This design was run with a modified .lib file in place of the original IHP SG13G2 PDK's. Gate delays, capacitances and power were changed (see the excerpt below), so these are not the results of the original IHP SG13G2. The PDK's .lef, .gds and wire RC files are unchanged.

[config.mk]
export PLATFORM = ihp-sg13g2
export DESIGN_NAME = operand_pair_fifo
export DESIGN_NICKNAME = d
export VERILOG_FILES = /design/src/rtl/toplevel_pkg.sv /design/src/rtl/fifo_ptr.sv /design/src/rtl/operand_pair_fifo.sv
export SDC_FILE = /design/constraint.sdc
export NUM_CORES = 1
export LEC_CHECK = 0
export BUFFER_PORTS_ARGS = -buffer_cell sg13g2_buf_2
export CORE_ASPECT_RATIO = 1.2
export CORE_UTILIZATION = 30
export DETAILED_ROUTE_END_ITERATION = 7
export LIB_FILES = /design/modified/sg13g2_stdcell_typ_1p20V_25C.lib
export PLACE_DENSITY = 0.48
export SYNTH_ARGS = -nofsm -noshare
export SYNTH_HDL_FRONTEND = slang
export SYNTH_SLANG_ARGS = --single-unit
[constraint.sdc]
create_clock -name clk -period 3.3 [get_ports clk]
set_input_delay 0.165 -clock clk [delete_from_list [all_inputs] [get_ports clk]]
set_output_delay 0.165 -clock clk [all_outputs]
set_load 0.01 [all_outputs]
[src/rtl/toplevel_pkg.sv]
// Shared definitions for the toplevel datapath and its operand feeder.
//   OPERAND_W       : width of the xa / xb operands (single source for all users)
//   PAIR_FIFO_DEPTH : number of operand-pair slots in operand_pair_fifo
//   pair_pack       : packs one xa/xb pair into a single storage word
package toplevel_pkg;

  localparam int OPERAND_W       = 11;
  localparam int PAIR_FIFO_DEPTH = 4;

  // xa occupies the upper half of a packed pair, xb the lower half.
  function automatic logic [2*OPERAND_W-1:0] pair_pack(
    input logic [OPERAND_W-1:0] xa,
    input logic [OPERAND_W-1:0] xb
  );
    return {xa, xb};
  endfunction

endpackage

[src/rtl/fifo_ptr.sv]
// Wrap-bit FIFO pointer counter.
//   clk, rst : rising-edge clock, asynchronous active-high reset (ptr -> 0)
//   flush    : synchronous clear to 0, takes priority over inc
//   inc      : advance pointer by one
//   ptr      : $clog2(DEPTH)+1 bits; the MSB toggles each time the low bits wrap
module fifo_ptr #(
  parameter int DEPTH = 4,
  localparam int AW   = $clog2(DEPTH)
) (
  input  logic        clk,
  input  logic        rst,
  input  logic        flush,
  input  logic        inc,
  output logic [AW:0] ptr
);

  // DEPTH is a power of two, so natural binary rollover at 2*DEPTH gives
  // the wrap bit for free.
  always_ff @(posedge clk or posedge rst) begin
    if (rst) begin
      ptr <= '0;
    end else if (flush) begin
      ptr <= '0;
    end else if (inc) begin
      ptr <= ptr + 1'b1;
    end
  end

endmodule

[src/rtl/operand_pair_fifo.sv]
// First-word-fall-through queue of xa/xb operand pairs feeding toplevel.
//   clk, rst     : rising-edge clock, asynchronous active-high reset
//   flush        : synchronous clear of all entries (same-cycle push/pop dropped)
//   in_valid     : producer presents in_xa / in_xb
//   in_ready     : a slot is free (registered-state only)
//   in_xa, in_xb : incoming operand pair
//   out_valid    : head pair present
//   out_ready    : consumer takes the head pair
//   out_xa/out_xb: head pair, forced to 0 while out_valid is low
//   level        : number of stored pairs, 0..DEPTH
module operand_pair_fifo
  import toplevel_pkg::*;
#(
  parameter int WIDTH = OPERAND_W,
  parameter int DEPTH = PAIR_FIFO_DEPTH,
  localparam int AW   = $clog2(DEPTH)
) (
  input  logic             clk,
  input  logic             rst,
  input  logic             flush,
  input  logic             in_valid,
  output logic             in_ready,
  input  logic [WIDTH-1:0] in_xa,
  input  logic [WIDTH-1:0] in_xb,
  output logic             out_valid,
  input  logic             out_ready,
  output logic [WIDTH-1:0] out_xa,
  output logic [WIDTH-1:0] out_xb,
  output logic [AW:0]      level
);

  localparam logic [AW:0] FULL_LEVEL = (AW+1)'(DEPTH);

  logic [AW:0]        wr_ptr;
  logic [AW:0]        rd_ptr;
  logic               push;
  logic               pop;
  logic [2*WIDTH-1:0] mem [DEPTH];
  logic [2*WIDTH-1:0] head;

  // Status is derived purely from the two registered pointers, so neither
  // ready nor valid has a combinational path from the opposite handshake.
  assign level     = wr_ptr - rd_ptr;
  assign in_ready  = (level != FULL_LEVEL);
  assign out_valid = (level != '0);

  // Flush wins over any handshake in the same cycle.
  assign push = in_valid  && in_ready  && !flush;
  assign pop  = out_valid && out_ready && !flush;

  fifo_ptr #(.DEPTH(DEPTH)) u_wr_ptr (
    .clk   (clk),
    .rst   (rst),
    .flush (flush),
    .inc   (push),
    .ptr   (wr_ptr)
  );

  fifo_ptr #(.DEPTH(DEPTH)) u_rd_ptr (
    .clk   (clk),
    .rst   (rst),
    .flush (flush),
    .inc   (pop),
    .ptr   (rd_ptr)
  );

  // Storage is data only: no reset, survives flush; pointers define validity.
  always_ff @(posedge clk) begin
    if (push) begin
      mem[wr_ptr[AW-1:0]] <= pair_pack(in_xa, in_xb);
    end
  end

  assign head   = mem[rd_ptr[AW-1:0]];
  assign out_xa = out_valid ? head[2*WIDTH-1:WIDTH] : '0;
  assign out_xb = out_valid ? head[WIDTH-1:0]       : '0;

endmodule

[ihp-sg13g2_excerpts/config.mk]
# Excerpt of ihp-sg13g2/config.mk
# The design's config.mk overrides what is set with ?=.
export DONT_USE_CELLS += \
sg13g2_lgcp_1 \
sg13g2_sighold \
sg13g2_slgcp_1 \
sg13g2_dfrbp_2
export CORE_MARGIN ?= 17.5
export PLACE_DENSITY ?= 0.65
export MIN_ROUTING_LAYER    ?= Metal2
export MAX_ROUTING_LAYER    ?= Metal5
[ihp-sg13g2_excerpts/tech.lef]
# Excerpt of ihp-sg13g2/lef/sg13g2_tech.lef
LAYER Metal1
  TYPE ROUTING ;
  DIRECTION HORIZONTAL ;
  PITCH 0.42 ;
  WIDTH 0.16 ;
END Metal1
LAYER Metal2
  TYPE ROUTING ;
  DIRECTION VERTICAL ;
  PITCH 0.48 ;
  WIDTH 0.20 ;
END Metal2
LAYER Metal3
  TYPE ROUTING ;
  DIRECTION HORIZONTAL ;
  PITCH 0.42 ;
  WIDTH 0.20 ;
END Metal3
LAYER Metal4
  TYPE ROUTING ;
  DIRECTION VERTICAL ;
  PITCH 0.48 ;
  WIDTH 0.20 ;
END Metal4
LAYER Metal5
  TYPE ROUTING ;
  DIRECTION HORIZONTAL ;
  PITCH 0.42 ;
  WIDTH 0.20 ;
END Metal5
# Excerpt of ihp-sg13g2/lef/sg13g2_stdcell.lef
SITE CoreSite
  CLASS CORE ;
  SIZE 0.48 BY 3.78 ;
END CoreSite
[ihp-sg13g2_excerpts/setRC.tcl]
# Excerpt of ihp-sg13g2/setRC.tcl
# Resistance in kohm and capacitance in pF, per um of wire. Final timing uses extracted values instead.
set_layer_rc -layer Metal2 -resistance 2.53519E-03 -capacitance 1.69121E-04
set_layer_rc -layer Metal3 -resistance 1.54329E-03 -capacitance 1.82832E-04
set_layer_rc -layer Metal4 -resistance 6.31424E-04 -capacitance 1.66454E-04
set_layer_rc -layer Metal5 -resistance 6.84051E-04 -capacitance 8.57431E-05
set_wire_rc -signal -resistance 2.07259E-03 -capacitance 1.73072E-04
set_wire_rc -clock -resistance 2.48603E-03 -capacitance 1.44812E-04
[ihp-sg13g2_excerpts/modified/cells.lib]
/* Modified .lib (not the original IHP SG13G2 values) */
/* Excerpt of the modified library that the flow read. It holds, for a selection of cell families,
   the type with the most instances after synthesis (run 1). It also covers part of the worst setup
   path after synthesis (run 1). Some of that path's arcs have their delay table, with only the
   index points near the path's slews and loads. Of an arc's conditions, only those that set its
   delay on the path are kept. Further tables are examples, with their first few index points only.
   Other cells, attributes and tables are omitted. */
/* /design/modified/sg13g2_stdcell_typ_1p20V_25C.lib (modified) */
library (sg13g2_stdcell_typ_1p20V_25C) {
  delay_model : table_lookup;
  capacitive_load_unit (1,pf);
  leakage_power_unit : "1pW";
  time_unit : "1ns";
  voltage_unit : "1V";
  nom_voltage : 1.2;
  power_lut_template (POWER_7x7ds1) {
    variable_1 : input_transition_time;
    variable_2 : total_output_net_capacitance;
  }
  lu_table_template (TIMING_DELAY_7x7ds1) {
    variable_1 : input_net_transition;
    variable_2 : total_output_net_capacitance;
  }
  power_lut_template (passive_POWER_7x1ds1) {
    variable_1 : input_transition_time;
  }
  cell (sg13g2_a21oi_1) {
    area : 9.072;
    cell_leakage_power : 69.831;
    pin (Y) {
      direction : "output";
      function : "!((A1*A2)+B1)";
      max_capacitance : 0.3;
      timing () {
        related_pin : "A1";
        timing_sense : negative_unate;
        timing_type : combinational;
        cell_rise (TIMING_DELAY_7x7ds1) {
          index_1 ("0.0186, 0.0966");
          index_2 ("0.001, 0.0234");
          values ( \
            "0.0811546, 0.309156", \
            "0.125681, 0.36531" \
          );
        }
      }
    }
    pin (A1) {
      direction : "input";
      capacitance : 0.00295364;
    }
    pin (A2) {
      direction : "input";
      capacitance : 0.0029885;
    }
    pin (B1) {
      direction : "input";
      capacitance : 0.00282072;
    }
  }
  cell (sg13g2_and2_1) {
    area : 9.072;
    cell_leakage_power : 162.38;
    pin (X) {
      direction : "output";
      function : "(A*B)";
      max_capacitance : 0.3;
      timing () {
        related_pin : "A";
        timing_sense : positive_unate;
        timing_type : combinational;
        cell_rise (TIMING_DELAY_7x7ds1) {
          index_1 ("0.0186, 0.0966");
          index_2 ("0.001, 0.0234");
          values ( \
            "0.078894, 0.160748", \
            "0.1172, 0.200212" \
          );
        }
      }
      internal_power () {
        related_pin : "B";
        rise_power (POWER_7x7ds1) {
          index_1 ("0.0186, 0.0966");
          index_2 ("0.001, 0.0234, 0.039");
          values ( \
            "0.0068338, 0.00718577, 0.00718783", \
            "0.0066182, 0.00693328, 0.00701752" \
          );
        }
      }
    }
    pin (A) {
      direction : "input";
      capacitance : 0.00188149;
    }
    pin (B) {
      direction : "input";
      capacitance : 0.00187673;
    }
  }
  cell (sg13g2_buf_16) {
    area : 45.36;
    pin (X) {
      direction : "output";
      function : "A";
      max_capacitance : 4.8;
      timing () {
        related_pin : "A";
        timing_sense : positive_unate;
        timing_type : combinational;
        cell_rise (TIMING_DELAY_7x7ds1) {
          index_1 ("0.0966, 0.174");
          index_2 ("0.001, 0.3744");
          values ( \
            "0.144159, 0.259915", \
            "0.18176, 0.30062" \
          );
        }
      }
    }
    pin (A) {
      direction : "input";
      capacitance : 0.0155154;
    }
  }
  cell (sg13g2_buf_8) {
    area : 23.5872;
    cell_leakage_power : 505.664;
    pin (X) {
      direction : "output";
      function : "A";
      max_capacitance : 2.4;
    }
    pin (A) {
      direction : "input";
      capacitance : 0.00779486;
    }
  }
  cell (sg13g2_dfrbpq_1) {
    area : 48.9888;
    cell_leakage_power : 403.308;
    pin (Q) {
      direction : "output";
      function : "IQ";
      max_capacitance : 0.3;
      timing () {
        related_pin : "CLK";
        timing_sense : non_unate;
        timing_type : rising_edge;
        cell_rise (TIMING_DELAY_7x7ds1) {
          index_1 ("0.0186, 0.0966, 0.174");
          index_2 ("0.001, 0.0234");
          values ( \
            "0.243847, 0.345627", \
            "0.302457, 0.405135", \
            "0.342501, 0.44499" \
          );
        }
      }
    }
    pin (CLK) {
      direction : "input";
      capacitance : 0.00282507;
      internal_power () {
        rise_power (passive_POWER_7x1ds1) {
          index_1 ("0.0186, 0.0966, 0.174");
          values ( \
            "0.0108259, 0.0104473, 0.0104732" \
          );
        }
      }
    }
    pin (D) {
      direction : "input";
      capacitance : 0.00144801;
    }
    pin (RESET_B) {
      direction : "input";
      capacitance : 0.00518839;
    }
    ff (IQ,IQN) {
      clear : "RESET_B'";
      clocked_on : "CLK";
      next_state : "D";
    }
  }
  cell (sg13g2_inv_1) {
    area : 5.4432;
    cell_leakage_power : 37.8019;
    pin (Y) {
      direction : "output";
      function : "!(A)";
      max_capacitance : 0.3;
      timing () {
        related_pin : "A";
        timing_sense : negative_unate;
        timing_type : combinational;
        cell_rise (TIMING_DELAY_7x7ds1) {
          index_1 ("0.0186, 0.0966, 0.174");
          index_2 ("0.001, 0.0234");
          values ( \
            "0.0292019, 0.120554", \
            "0.0565634, 0.180878", \
            "0.0702322, 0.228663" \
          );
        }
      }
    }
    pin (A) {
      direction : "input";
      capacitance : 0.00220794;
    }
  }
  cell (sg13g2_mux2_1) {
    area : 18.144;
    cell_leakage_power : 293.143;
    pin (X) {
      direction : "output";
      function : "(!S*A0)+(S*A1)";
      max_capacitance : 0.3;
      timing () {
        related_pin : "S";
        timing_sense : negative_unate;
        timing_type : combinational;
        when : "(A0 * !A1)";
        cell_fall (TIMING_DELAY_7x7ds1) {
          index_1 ("0.0186, 0.0966");
          index_2 ("0.001, 0.0234, 0.039");
          values ( \
            "0.238404, 0.352056, 0.414195", \
            "0.295826, 0.409355, 0.471703" \
          );
        }
      }
      internal_power () {
        related_pin : "S";
        rise_power (POWER_7x7ds1) {
          index_1 ("0.0186, 0.0966");
          index_2 ("0.001, 0.0234");
          values ( \
            "0.0120721, 0.0125783", \
            "0.0119506, 0.0124312" \
          );
        }
      }
    }
    pin (A0) {
      direction : "input";
      capacitance : 0.00269713;
    }
    pin (A1) {
      direction : "input";
      capacitance : 0.00279807;
    }
    pin (S) {
      direction : "input";
      capacitance : 0.0048988;
    }
  }
  cell (sg13g2_nand2_1) {
    area : 7.2576;
    cell_leakage_power : 47.9349;
    pin (Y) {
      direction : "output";
      function : "!(A*B)";
      max_capacitance : 0.3;
      timing () {
        related_pin : "A";
        timing_sense : negative_unate;
        timing_type : combinational;
        cell_rise (TIMING_DELAY_7x7ds1) {
          index_1 ("0.0186, 0.0966, 0.174");
          index_2 ("0.001, 0.0234");
          values ( \
            "0.0213549, 0.0816487", \
            "0.0410833, 0.121742", \
            "0.0509285, 0.15351" \
          );
        }
      }
    }
    pin (A) {
      direction : "input";
      capacitance : 0.00230874;
    }
    pin (B) {
      direction : "input";
      capacitance : 0.0023825;
    }
  }
  cell (sg13g2_nor3_2) {
    area : 16.3296;
    pin (Y) {
      direction : "output";
      function : "!(A+B+C)";
      max_capacitance : 0.6;
      timing () {
        related_pin : "A";
        timing_sense : negative_unate;
        timing_type : combinational;
        cell_fall (TIMING_DELAY_7x7ds1) {
          index_1 ("0.174, 0.3294");
          index_2 ("0.001, 0.0468");
          values ( \
            "0.0981493, 0.217693", \
            "0.130407, 0.291507" \
          );
        }
      }
    }
    pin (A) {
      direction : "input";
      capacitance : 0.00518372;
    }
    pin (B) {
      direction : "input";
      capacitance : 0.00517662;
    }
    pin (C) {
      direction : "input";
      capacitance : 0.00501466;
    }
  }
  cell (sg13g2_nor4_2) {
    area : 21.7728;
    cell_leakage_power : 187.563;
    pin (Y) {
      direction : "output";
      function : "!(A+B+C+D)";
      max_capacitance : 0.6;
    }
    pin (A) {
      direction : "input";
      capacitance : 0.00518299;
    }
    pin (B) {
      direction : "input";
      capacitance : 0.00514544;
    }
    pin (C) {
      direction : "input";
      capacitance : 0.00510485;
    }
    pin (D) {
      direction : "input";
      capacitance : 0.00498057;
    }
  }
  cell (sg13g2_o21ai_1) {
    area : 9.072;
    cell_leakage_power : 68.3856;
    pin (Y) {
      direction : "output";
      function : "!((A1+A2)*B1)";
      max_capacitance : 0.3;
      timing () {
        related_pin : "A1";
        timing_sense : negative_unate;
        timing_type : combinational;
        cell_rise (TIMING_DELAY_7x7ds1) {
          index_1 ("0.0186, 0.0966, 0.174");
          index_2 ("0.001, 0.0234, 0.039");
          values ( \
            "0.0661731, 0.221391, 0.327674", \
            "0.0943948, 0.253472, 0.360035", \
            "0.112745, 0.280927, 0.387881" \
          );
        }
      }
    }
    pin (A1) {
      direction : "input";
      capacitance : 0.00279839;
    }
    pin (A2) {
      direction : "input";
      capacitance : 0.0027727;
    }
    pin (B1) {
      direction : "input";
      capacitance : 0.00266399;
    }
  }
  cell (sg13g2_or3_1) {
    area : 12.7008;
    cell_leakage_power : 79.2499;
    pin (X) {
      direction : "output";
      function : "(A+B+C)";
      max_capacitance : 0.3;
      timing () {
        related_pin : "A";
        timing_sense : positive_unate;
        timing_type : combinational;
        cell_rise (TIMING_DELAY_7x7ds1) {
          index_1 ("0.0186, 0.0966");
          index_2 ("0.001, 0.0234, 0.039");
          values ( \
            "0.0677842, 0.138807, 0.184702", \
            "0.110714, 0.182151, 0.228004" \
          );
        }
      }
    }
    pin (A) {
      direction : "input";
      capacitance : 0.00246452;
    }
    pin (B) {
      direction : "input";
      capacitance : 0.00240125;
    }
    pin (C) {
      direction : "input";
      capacitance : 0.00228293;
    }
  }
  cell (sg13g2_tiehi) {
    area : 7.2576;
    cell_leakage_power : 63.8727;
    pin (L_HI) {
      direction : "output";
      function : "1";
    }
  }
  cell (sg13g2_xnor2_1) {
    area : 14.5152;
    cell_leakage_power : 179.186;
    pin (Y) {
      direction : "output";
      function : "!(A^B)";
      max_capacitance : 0.3;
    }
    pin (A) {
      direction : "input";
      capacitance : 0.00382282;
    }
    pin (B) {
      direction : "input";
      capacitance : 0.00346005;
    }
  }
  cell (sg13g2_xor2_1) {
    area : 14.5152;
    pin (X) {
      direction : "output";
      function : "(A^B)";
      max_capacitance : 0.3;
      timing () {
        related_pin : "B";
        timing_sense : positive_unate;
        timing_type : combinational;
        when : "!A";
        cell_rise (TIMING_DELAY_7x7ds1) {
          index_1 ("0.0186, 0.0966");
          index_2 ("0.001, 0.0234");
          values ( \
            "0.125014, 0.339589", \
            "0.177314, 0.395516" \
          );
        }
      }
    }
    pin (A) {
      direction : "input";
      capacitance : 0.00390678;
    }
    pin (B) {
      direction : "input";
      capacitance : 0.00349221;
    }
  }
}
(results with the modified .lib)
* Use of the excerpt's cells after synthesis (run 1)
Cells by type:
- dfrbpq_1 | count 94, total area 4604.9 sq um
- mux2_1 | count 88, total area 1596.7 sq um
- and2_1 | count 22, total area 199.6 sq um
- buf_8 | count 8, total area 188.7 sq um
- inv_1 | count 8, total area 43.5 sq um
- a21oi_1 | count 7, total area 63.5 sq um
- nand2_1 | count 5, total area 36.3 sq um
- xnor2_1 | count 4, total area 58.1 sq um
- o21ai_1 | count 4, total area 36.3 sq um
- nor4_2 | count 3, total area 65.3 sq um
- xor2_1 | count 3, total area 43.5 sq um
- or3_1 | count 3, total area 38.1 sq um
- nor3_2 | count 2, total area 32.7 sq um
- buf_16 | count 1, total area 45.4 sq um
- tiehi | count 1, total area 7.3 sq um
- other types (13) | count 48, total area 1081.4 sq um
- all cells | count 301, total area 8141.2 sq um

* Slew, load and delay along the worst setup path after synthesis (run 1)
No wires, ideal clock.
Start of the path: path type register -> register, launch clock arrival 0.0000 ns
Arc by arc:
- dfrbpq_1 | timing arc CLK -> Q, edges rise -> rise, slew at the input 0.0000 ns, fanout 1, output load 0.0158 pF, arc delay 0.2969 ns, arrival at the output 0.2969 ns
- buf_16 | timing arc A -> X, edges rise -> rise, slew at the input 0.1152 ns, fanout 10, output load 0.0312 pF, arc delay 0.1626 ns, arrival at the output 0.4595 ns
- xor2_1 | timing arc B -> X, edges rise -> rise, slew at the input 0.0404 ns, fanout 4, output load 0.0205 pF, arc delay 0.3274 ns, arrival at the output 0.7869 ns
- nor3_2 | timing arc A -> Y, edges rise -> fall, slew at the input 0.3274 ns, fanout 9, output load 0.0320 pF, arc delay 0.2387 ns, arrival at the output 1.0256 ns
- nor4_2 | timing arc C -> Y, edges fall -> rise, slew at the input 0.1653 ns, fanout 4, output load 0.0257 pF, arc delay 0.3738 ns, arrival at the output 1.3994 ns
- buf_8 | timing arc A -> X, edges rise -> rise, slew at the input 0.3701 ns, fanout 10, output load 0.0494 pF, arc delay 0.2795 ns, arrival at the output 1.6789 ns
- mux2_1 | timing arc S -> X, edges rise -> fall, slew at the input 0.0800 ns, fanout 1, output load 0.0015 pF, arc delay 0.2859 ns, arrival at the output 1.9648 ns
End of the path: arrival time 1.9648 ns, data required time 3.0974 ns, path slack 1.1326 ns

(results with the modified .lib)
==> results of run 1 <==
==> path summary, 6_finish.rpt <==
| check | from | end | slack, ns |
|---|---|---|---|
| setup / recovery | u_rd_ptr.ptr[0]$_DFFE_PP0P_ | out_xa[1] | 0.25 |
| hold / removal | out_ready | u_rd_ptr.ptr[0]$_DFFE_PP0P_ | 0.04 |
| setup reg to reg | u_wr_ptr.ptr[0]$_DFFE_PP0P_ | mem[0][3]$_DFFE_PP_ | 0.64 |
| hold reg to reg | u_wr_ptr.ptr[2]$_DFFE_PP0P_ | u_rd_ptr.ptr[2]$_DFFE_PP0P_ | 0.52 |
| max in group asynchronous | rst | u_rd_ptr.ptr[0]$_DFFE_PP0P_ | 3.03 |
| min in group asynchronous | rst | u_wr_ptr.ptr[2]$_DFFE_PP0P_ | 0.24 |
==> tightest hold or removal path: stages <==
cell      delay (ns)
buf_2           0.12
nand3b_1        0.05
a21oi_1         0.11
==> cell families (layout without fill, tap and decap cells) <==
logic type                after synthesis  after routing  share of synthesized area, %
xor gates and xnor gates                7              7                          1.25
DFF                                    94             94                          56.6
other                                   1             88                        0.0891
buffers and inverters                  27            107                          4.35
muxes                                 110            110                          29.9
AOI/OAI and AO/OA                      12             12                          1.38
and+or+nand+nor                        50             50                          6.46
==> power by group <==
group          internal, mW  total [mW]  switching (mW)
registers              1.83        1.92          0.0834
clock network         0.600       0.933           0.332
logic                 0.347       0.511           0.165
total                  2.78        3.36           0.581
==> placed cells by master, fill, tap and decap left out, drive strengths merged <==
| master | count |
|---|---|
| buf | 98 |
| dfrbpq | 94 |
| mux2 | 88 |
| tiehi | 88 |
| mux4 | 22 |
| and2 | 22 |
| inv | 8 |
| a21oi | 7 |
| nand2 | 5 |
| o21ai | 4 |
| xnor2 | 4 |
| nor4 | 4 |
| xor2 | 3 |
| nand4 | 3 |
| nor2b | 3 |
| or3 | 3 |
| nor3 | 3 |
| nand3b | 2 |
| nand3 | 2 |
| nor2 | 1 |
| a21o | 1 |
| or4 | 1 |
| nand2b | 1 |
| dlygate4sd3 | 1 |
==> layer usage <==
metal	vias to the layer above	track usage, %	part of all wire, %
Metal1	1439	-	-
Metal5	-	0	0
Metal4	0	0	0.31
Metal3	13	7.84	44
Metal2	1156	12.3	56
==> layout make-up <==
type	count	share of cell area, %
Inverter	8	0.437
Timing Repair Buffer	80	7.23
Multi-Input combinational cell	179	31.9
Tie cell	88	6.41
Sequential cell	94	46.2
Clock buffer	19	7.81
==> registers in the layout, summed over array words and instances (netlist names) <==
signal and cells:
mem 88, u_rd_ptr.ptr 3, u_wr_ptr.ptr 3
==> stage by stage <==
step / util (%) / total power, mW
3_3_place_gp: 34.4 / 2.46
4_1_cts: 37.4 / 3.40
5_1_grt: 37.4 / 3.50
2_1_floorplan: - / 2.31
6_report: 37.4 / 3.36
3_5_place_dp: 34.4 / 2.46
==> what timing repair did <==
action,CTS,global route
endpoints found under the hold margin,2,0
hold buffers,1,0
resized for setup,1,0
setup endpoints to repair,7,0
==> flow_summary_export.csv, run 1 <==
group,metric,value,unit
drt,via_per_inst,5.57,
drt,drtIter0Drc,64,
grt,grt_pass1_wl,21.0,mm
timing,period_share,92.4,%
setup_path,path_cells,"buf_1 -> buf_1 -> buf_2 -> mux4_1 -> and2_1 -> buf_2",
drt,dr_wl_metal4,43,µm
setup_path,slowest_delay,0.59,ns
floorplan,num_rows,47,
setup_path,reg2reg_depth,6,
grt,track_usage,4.93,%
timing,fin_hold_ws,0.0415,ns
timing,final_hold_viol_count,0,
timing,rsz0062_at_grt,"false",
timing,slew_headroom,72.7,%
drt,drt_wl_total,14.0,mm
setup_path,cp_num_buf_inv,4,
hold_path,hold_path_depth,3,
placement,dp_hpwl,10.5,mm
placement,place_congestion,0.484,
clock_tree,cts_tree,"built",
timing,skew,0.00356,ns
synth,yosys.area.top_type,"dfrbpq_1",
synth,synth_warnings,1,
drt,antenna_left,0,
clock_tree,htreeDepth,4,
layout,final-seq-area,4600,µm²
timing,tightest_slew,0.684,ns
clock_tree,cts_root_buffer,"buf_8",
timing,fin_setup_tns,0,ns
run_status,violations,"fanout limit",
setup_path,cp_num_cells,6,
run_status,status,"complete, but fails checks",
clock_tree,postCtsSetupRepairBufs,0,
layout,n_antenna_cell,0,
timing,fanout_violations,1,
placement,place_area,9160,µm²
drt,vias,2608,
synth,netlist-cell-type-count,28,
timing,min_period,3.05,ns
synth,synth_ff_type,"dfrbpq_1",
timing,setup_viol,0,
floorplan,ios,54,
power_and_ir_drop,power.density,337,nW/µm²
setup_path,crit_arrival,2.88,ns
placement,placedCellCount,448,
clock_tree,clk_pin_slew,0.05,ns
synth,yosysMostFrequentCell,"dfrbpq_1",
job,maxCapViolCount,0,
setup_path,critPathRequiredTime,3.13,ns
setup_path,endpoint_kind,"output port",
layout,fin_area,9960,µm²
drt,wl_metal2,7.81,mm
grt,antenna_found_initial,0,
clock_tree,cts_buffers,17,
synth,ys_ff_latch,94,
placement,io_buffers,53,
timing,worst_slack,0.251,ns
setup_path,critPathKind,"reg2out",
drt,drcViolationCount,0,
synth,synthDominantCellAreaShare,56.6,%
layout,multi_input_area,3180,µm²
setup_path,crit_path_start_kind,"register",
grt,grt_max_degree,17,
clock_tree,cts_buffer_depth,2,
setup_path,cp_top_family,"buffers and inverters",
synth,netlist_area,8140,µm²
setup_path,crit_slowest_cell,"buf_1",
floorplan,core,26600,µm²
grt,grt.overflow.total,0,
synth,avgSynthCellArea,27.0,µm²
drt,drt_pass1_iterations,4,
drt,wl_metal3,6.12,mm
floorplan,die_w,185,µm
drt,wl_per_cell,29.9,µm
clock_tree,insertion_delay,0.47,ns
layout,fill_cells,1625,
layout,drive_gt1_share,17.1,%
power_and_ir_drop,power_leakage,1190,nW
synth,synthCells,301,
floorplan,start_util,30.6,%
floorplan,fp.dieH,215,µm
setup_path,worstPathMaxFanout,8,
synth,synth_commonest_cells,"dfrbpq_1, mux2_1, and2_1, mux4_1",
timing,fmax,0.328,GHz
power_and_ir_drop,worst_ir_drop_vdd,4.20,mV
floorplan,design.die.area,39900,µm²
synth,yosysSeqAreaShare,56.6,%
synth,synth.area.top_cells,"dfrbpq_1, mux2_1, mux4_1, and2_1, buf_8",
hold_path,hold_class,"in2reg",
floorplan,tap_cells,0,
clock_tree,clock_sinks,94,
layout,stdcell_count,468,
timing,slew_violations,0,
placement,dp_slack,0.440,ns
layout,layout.nets,495,
grt,grt_pass1_vias,2975,
layout,area_growth,22.4,%
(Power assumes the default switching activity.)
==> run 2: changes to the inputs <==
==> constraint.sdc (replaced) <==
create_clock -name clk -period 3.3 [get_ports clk]
set_input_delay 0.495 -clock clk [delete_from_list [all_inputs] [get_ports clk]]
set_output_delay 0.495 -clock clk [all_outputs]
set_load 0.01 [all_outputs]
(results with the modified .lib)
==> run 2 against run 1 <==
Against the previous run: critical path type unchanged; critical path depth decreased by 1; flip-flop and latch count stayed put; sequential power is essentially flat; hold slack improved by 0.25 ns; clock power increased by 0.4%; count of clock-buffer cells in the layout is the same; the flow still finishes with violations (fanout limit); highest routed layer unchanged.
==> flow_summary_export.csv, run 2 (synthesized netlist as in run 1, its figures left out) <==
group,metric,value,unit
hold_path,hold_class,"in2reg",
hold_path,whs_endpoint,"u_wr_ptr.ptr[2]$_DFFE_PP0P_",
placement,dp_hpwl,10.8,mm
setup_path,worstPathMaxFanout,8,
grt,antenna_found_initial,0,
timing,final_hold_viol_count,0,
timing,fanout_violations,1,
clock_tree,cts_buffer_depth,2,
layout,drive_gt1_share,18.6,%
setup_path,r2r_setup_slack,0.62,ns
clock_tree,clock_sinks,94,
run_status,status,"complete, but fails checks",
setup_path,r2r-start,"u_rd_ptr.ptr[1]$_DFFE_PP0P_",
clock_tree,insertion_delay,0.47,ns
layout,layout_commonest_cell,"dfrbpq_1",
floorplan,ios,54,
timing,setup_viol,0,
power_and_ir_drop,p_sw_share,17.5,%
floorplan,core,26600,µm²
drt,via_per_inst,5.67,
timing,period_share,90.1,%
hold_path,hold_path_depth,2,
clock_tree,cts_tree,"built",
grt,grt_max_degree,17,
drt,drtIter0Drc,113,
power_and_ir_drop,seq_power_share,57.1,%
clock_tree,postCtsSetupRepairBufs,0,
placement,place_congestion,0.487,
power_and_ir_drop,power_frac_comb,15.1,%
drt,drt_wl_total,14.3,mm
floorplan,fp.dieH,215,µm
setup_path,crit_arrival,2.48,ns
drt,drcViolationCount,0,
power_and_ir_drop,switching_power,0.591,mW
timing,min_period,2.97,ns
layout,fill_cells,1643,
setup_path,reg2reg_depth,5,
floorplan,num_rows,47,
drt,wl_metal3,6.25,mm
drt,vias,2647,
power_and_ir_drop,worst_ir_drop_vdd,4.23,mV
timing,skew,0.00582,ns
timing,tightest_slew,0.672,ns
grt,grt_pass1_wl,21.5,mm
clock_tree,hold_buffers,0,
drt,antenna_left,0,
floorplan,design.die.area,39900,µm²
setup_path,crit_path_start_kind,"register",
floorplan,die_w,185,µm
drt,dr_wl_metal4,121,µm
setup_path,critPathRequiredTime,2.80,ns
clock_tree,cts_root_buffer,"buf_8",
power_and_ir_drop,p_int,2.78,mW
drt,wl_per_cell,30.6,µm
placement,placedCellCount,448,
grt,grt.overflow.total,0,
grt,grt_pass1_vias,3019,
layout,largest_reg_flops,88,
setup_path,endpoint_kind,"output port",
layout,final_cell_mix,"dfrbpq_1, mux2_1, tiehi",
drt,wl_metal2,7.93,mm
layout,layout.nets,494,
drt,drt_pass1_iterations,4,
timing,fin_setup_tns,0,ns
power_and_ir_drop,clkPwrFrac,27.8,%
drt,dr.max_layer_used,"Metal4",
setup_path,critPathKind,"reg2out",
layout,stdcell_count,467,
job,maxCapViolCount,0,
clock_tree,htreeDepth,4,
layout,n_antenna_cell,0,
timing,slew_headroom,73.2,%
placement,io_buffers,53,
setup_path,crit_path_start,"u_rd_ptr.ptr[1]$_DFFE_PP0P_",
timing,fmax,0.336,GHz
clock_tree,cts_buffers,17,
grt,track_usage,5.03,%
timing,rsz0062_at_grt,"false",
hold_path,hp-start,"flush",
setup_path,rr_endpoint,"mem[2][9]$_DFFE_PP_",
floorplan,start_util,30.6,%
floorplan,tap_cells,0,
power_and_ir_drop,power_leakage,1180,nW
layout,area_growth,23.1,%
clock_tree,cts_resized,1,
run_status,violations,"fanout limit",
clock_tree,clk_pin_slew,0.05,ns
power_and_ir_drop,power.density,336,nW/µm²
timing,slew_violations,0,
[run 2: changes by cell type in the layout (fill, tap and decap cells not counted)]
cell,previous run,this run
nor3_2,2,3
inv_1,8,7
dlygate4sd3_1,1,0
nor3_1,1,0
buf_8,3,7
buf_1,23,18
inv_2,0,1
buf_2,54,55
[run 2: layout make-up]
cell class / instances / area [µm²] / share of cell area, %
sequential: 94 / 4600 / 46.0
multi-input combinational: 179 / 3180 / 31.8
clock buffer: 19 / 778 / 7.77
timing repair buffer: 79 / 771 / 7.70
tie: 88 / 639 / 6.37
inverter: 8 / 45.4 / 0.453
[run 2: power groups by stage]
stage          combinational (mW)  sequential [mW]  clock, mW
2_1_floorplan               0.406             1.91          0
3_3_place_gp                0.514             1.95          0
3_5_place_dp                0.517             1.95          0
4_1_cts                     0.520             1.93      0.956
5_1_grt                     0.556             1.94       1.00
6_report                    0.510             1.92      0.937
[run 2: worst max-delay path: stages (launching register included)]
cell	delay, ns
dfrbpq_1	0.50
buf_1	0.35
buf_1	0.45
xnor2_1	0.30
xnor2_1	0.22
buf_2	0.20
[run 2: worst max path at each step]
stage | endpoint
after floorplan | mem[0][10]$_DFFE_PP_
after global placement | out_xb[4]
after detailed placement | out_xb[6]
after CTS | out_xb[4]
after global routing | out_xb[1]
final | level[1]
[run 2: routing by layer]
layer	global-route usage, %	up-vias
Metal5	0	-
Metal4	0	0
Metal3	8.05	14
Metal2	12.5	1197
Metal1	-	1436
[run 2: per-stage QoR]
stage | utilization, % | total power, mW | hold WS, ns | instance area, µm² | setup slack (ns)
2_1_floorplan | - | 2.31 | 0.458 | 8770 | 1.13
3_3_place_gp | 34.7 | 2.46 | 0.498 | 9230 | 0.551
3_5_place_dp | 34.7 | 2.47 | 0.506 | 9230 | 0.516
4_1_cts | 37.6 | 3.40 | 0.266 | 10000 | 0.00566
5_1_grt | 37.7 | 3.50 | 0.259 | 10000 | 0.0587
6_report | 37.7 | 3.37 | 0.288 | 10000 | 0.327
==> run 3: changes to the inputs <==
- CORE_UTILIZATION: 30 -> 55
- PLACE_DENSITY: 0.48 -> 0.79
- clock period: 3.3 -> 3.85 ns (I/O delays scaled with it)
(results with the modified .lib)
==> run 3 against run 2 <==
Against the previous run: the flow still finishes with violations (fanout limit); power down 24%; first-iteration DRC count down 5.3%; non-clock buffer count up 1; wire length down 10%; sequential power down 15%; critical path depth unchanged; cell area down 4.6%; sequential share of layout area up 2.2 points; clock skew up 0.0044 ns; hold slack better by 0.014 ns; combinational power down 14%; highest routed layer unchanged.
==> flow_summary_export.csv, run 3 (synthesized netlist as in run 1, its figures left out) <==
group,metric,value,unit
drt,drt_pass1_iterations,4,
power_and_ir_drop,totalPowerFinal,2.58,mW
setup_path,rr_endpoint,"mem[0][11]$_DFFE_PP_",
layout,final_cell_mix,"dfrbpq_1, mux2_1, tiehi",
floorplan,tap_cells,0,
drt,wl_per_cell,27.5,µm
timing,skew,0.0102,ns
setup_path,crit_path_start_kind,"register",
run_status,status,"complete, but fails checks",
floorplan,design.die.area,24600,µm²
clock_tree,htreeDepth,4,
layout,final-seq-area,4600,µm²
layout,drive_gt1_share,16.9,%
layout,area_growth,17.5,%
clock_tree,insertion_delay,0.53,ns
drt,antenna_left,0,
drt,vias,2693,
grt,grt.overflow.total,0,
floorplan,ios,54,
timing,rsz0062_at_grt,"false",
layout,largest_reg_flops,88,
timing,tightest_slew,0.706,ns
clock_tree,cts_root_buffer,"buf_4",
floorplan,fp.dieH,168,µm
hold_path,hold_class,"in2reg",
clock_tree,cts_tree,"built",
power_and_ir_drop,power.density,270,nW/µm²
setup_path,critPathKind,"reg2out",
layout,n_antenna_cell,0,
placement,io_buffers,53,
timing,setup_viol,0,
setup_path,r2r-start,"u_rd_ptr.ptr[0]$_DFFE_PP0P_",
floorplan,start_util,57.4,%
hold_path,whs_endpoint,"u_wr_ptr.ptr[0]$_DFFE_PP0P_",
clock_tree,clock_sinks,94,
job,maxCapViolCount,0,
clock_tree,cts_resized,0,
setup_path,critPathRequiredTime,3.27,ns
grt,antenna_found_initial,0,
drt,drtIter0Drc,107,
timing,fanout_violations,1,
floorplan,die_w,146,µm
grt,grt_pass1_vias,2975,
grt,grt_max_degree,17,
setup_path,reg2reg_depth,6,
setup_path,worstPathMaxFanout,7,
clock_tree,clk_pin_slew,0.06,ns
clock_tree,hold_buffers,0,
timing,slew_headroom,71.8,%
drt,drt_wl_total,12.9,mm
grt,grt_pass1_wl,20.1,mm
setup_path,r2r_setup_slack,1.07,ns
drt,drcViolationCount,0,
placement,dp_hpwl,9.74,mm
clock_tree,cts_buffers,17,
run_status,violations,"fanout limit",
setup_path,crit_arrival,2.87,ns
timing,final_hold_viol_count,0,
drt,via_per_inst,5.75,
power_and_ir_drop,power_leakage,359,nW
timing,fin_setup_tns,0,ns
timing,min_period,3.45,ns
layout,layout_commonest_cell,"dfrbpq_1",
power_and_ir_drop,worst_ir_drop_vdd,7.38,mV
setup_path,endpoint_kind,"output port",
timing,fmax,0.290,GHz
hold_path,hold_path_depth,2,
clock_tree,postCtsSetupRepairBufs,0,
grt,track_usage,7.40,%
layout,fill_cells,658,
clock_tree,cts_buffer_depth,2,
hold_path,hp-start,"flush",
placement,place_congestion,0.486,
timing,slew_violations,0,
floorplan,num_rows,34,
timing,period_share,89.5,%
layout,layout.nets,495,
layout,multi_input_area,3180,µm²
floorplan,core,14200,µm²
run 3: changes by cell type in the layout (fill, tap and decap cells not counted), sizes merged:
cell and change:
buf +1
run 3: worst max path at each step:
stage,from,end,slack [ns],depth (start not counted)
3_3_place_gp,u_rd_ptr.ptr[0]$_DFFE_PP0P_,out_xb[7],1.05,5
2_1_floorplan,u_rd_ptr.ptr[0]$_DFFE_PP0P_,out_xa[5],1.63,4
4_1_cts,u_rd_ptr.ptr[0]$_DFFE_PP0P_,out_xa[9],0.34,5
3_5_place_dp,u_rd_ptr.ptr[0]$_DFFE_PP0P_,out_xa[9],0.99,5
6_report,u_rd_ptr.ptr[0]$_DFFE_PP0P_,out_xa[1],0.40,5
5_1_grt,u_rd_ptr.ptr[0]$_DFFE_PP0P_,out_xa[1],0.23,5
run 3: stage by stage:
stage / worst slack [ns] / cell area (µm²) / utilization (%) / hold WS, ns / cells
global route: 0.226 / 9560 / 67.4 / 0.251 / 468
global placement: 1.05 / 9140 / 64.4 / 0.489 / 449
floorplan: 1.63 / 8770 / - / 0.458 / 388
finish: 0.403 / 9560 / 67.4 / 0.302 / 468
CTS: 0.341 / 9560 / 67.4 / 0.264 / 468
detailed placement: 0.987 / 9140 / 64.4 / 0.502 / 449
run 3: metal layers:
metal	up-vias	wire [µm]	track usage (%)
Metal5	-	0	0
Metal4	0	211	0
Metal1	1438	-	-
Metal2	1215	7500	20.4
Metal3	40	5160	10.5
run 3: area by class of cell:
class	instances	share of cell area (%)
Tie cell	88	6.68
Inverter	8	0.455
Multi-Input combinational cell	179	33.2
Clock buffer	19	4.40
Sequential cell	94	48.2
Timing Repair Buffer	80	7.11
run 3: power breakdown:
part	internal, mW	total, mW	switching (mW)
Clock	0.267	0.497	0.229
Combinational	0.296	0.438	0.141
Sequential	1.57	1.64	0.0769
run 3: worst max-delay path, cell delays in order (launching register included):
cell and delay [ns]:
dfrbpq_1 0.37, buf_1 0.49, buf_1 0.62, mux4_1 0.60, and2_1 0.12, buf_2 0.13
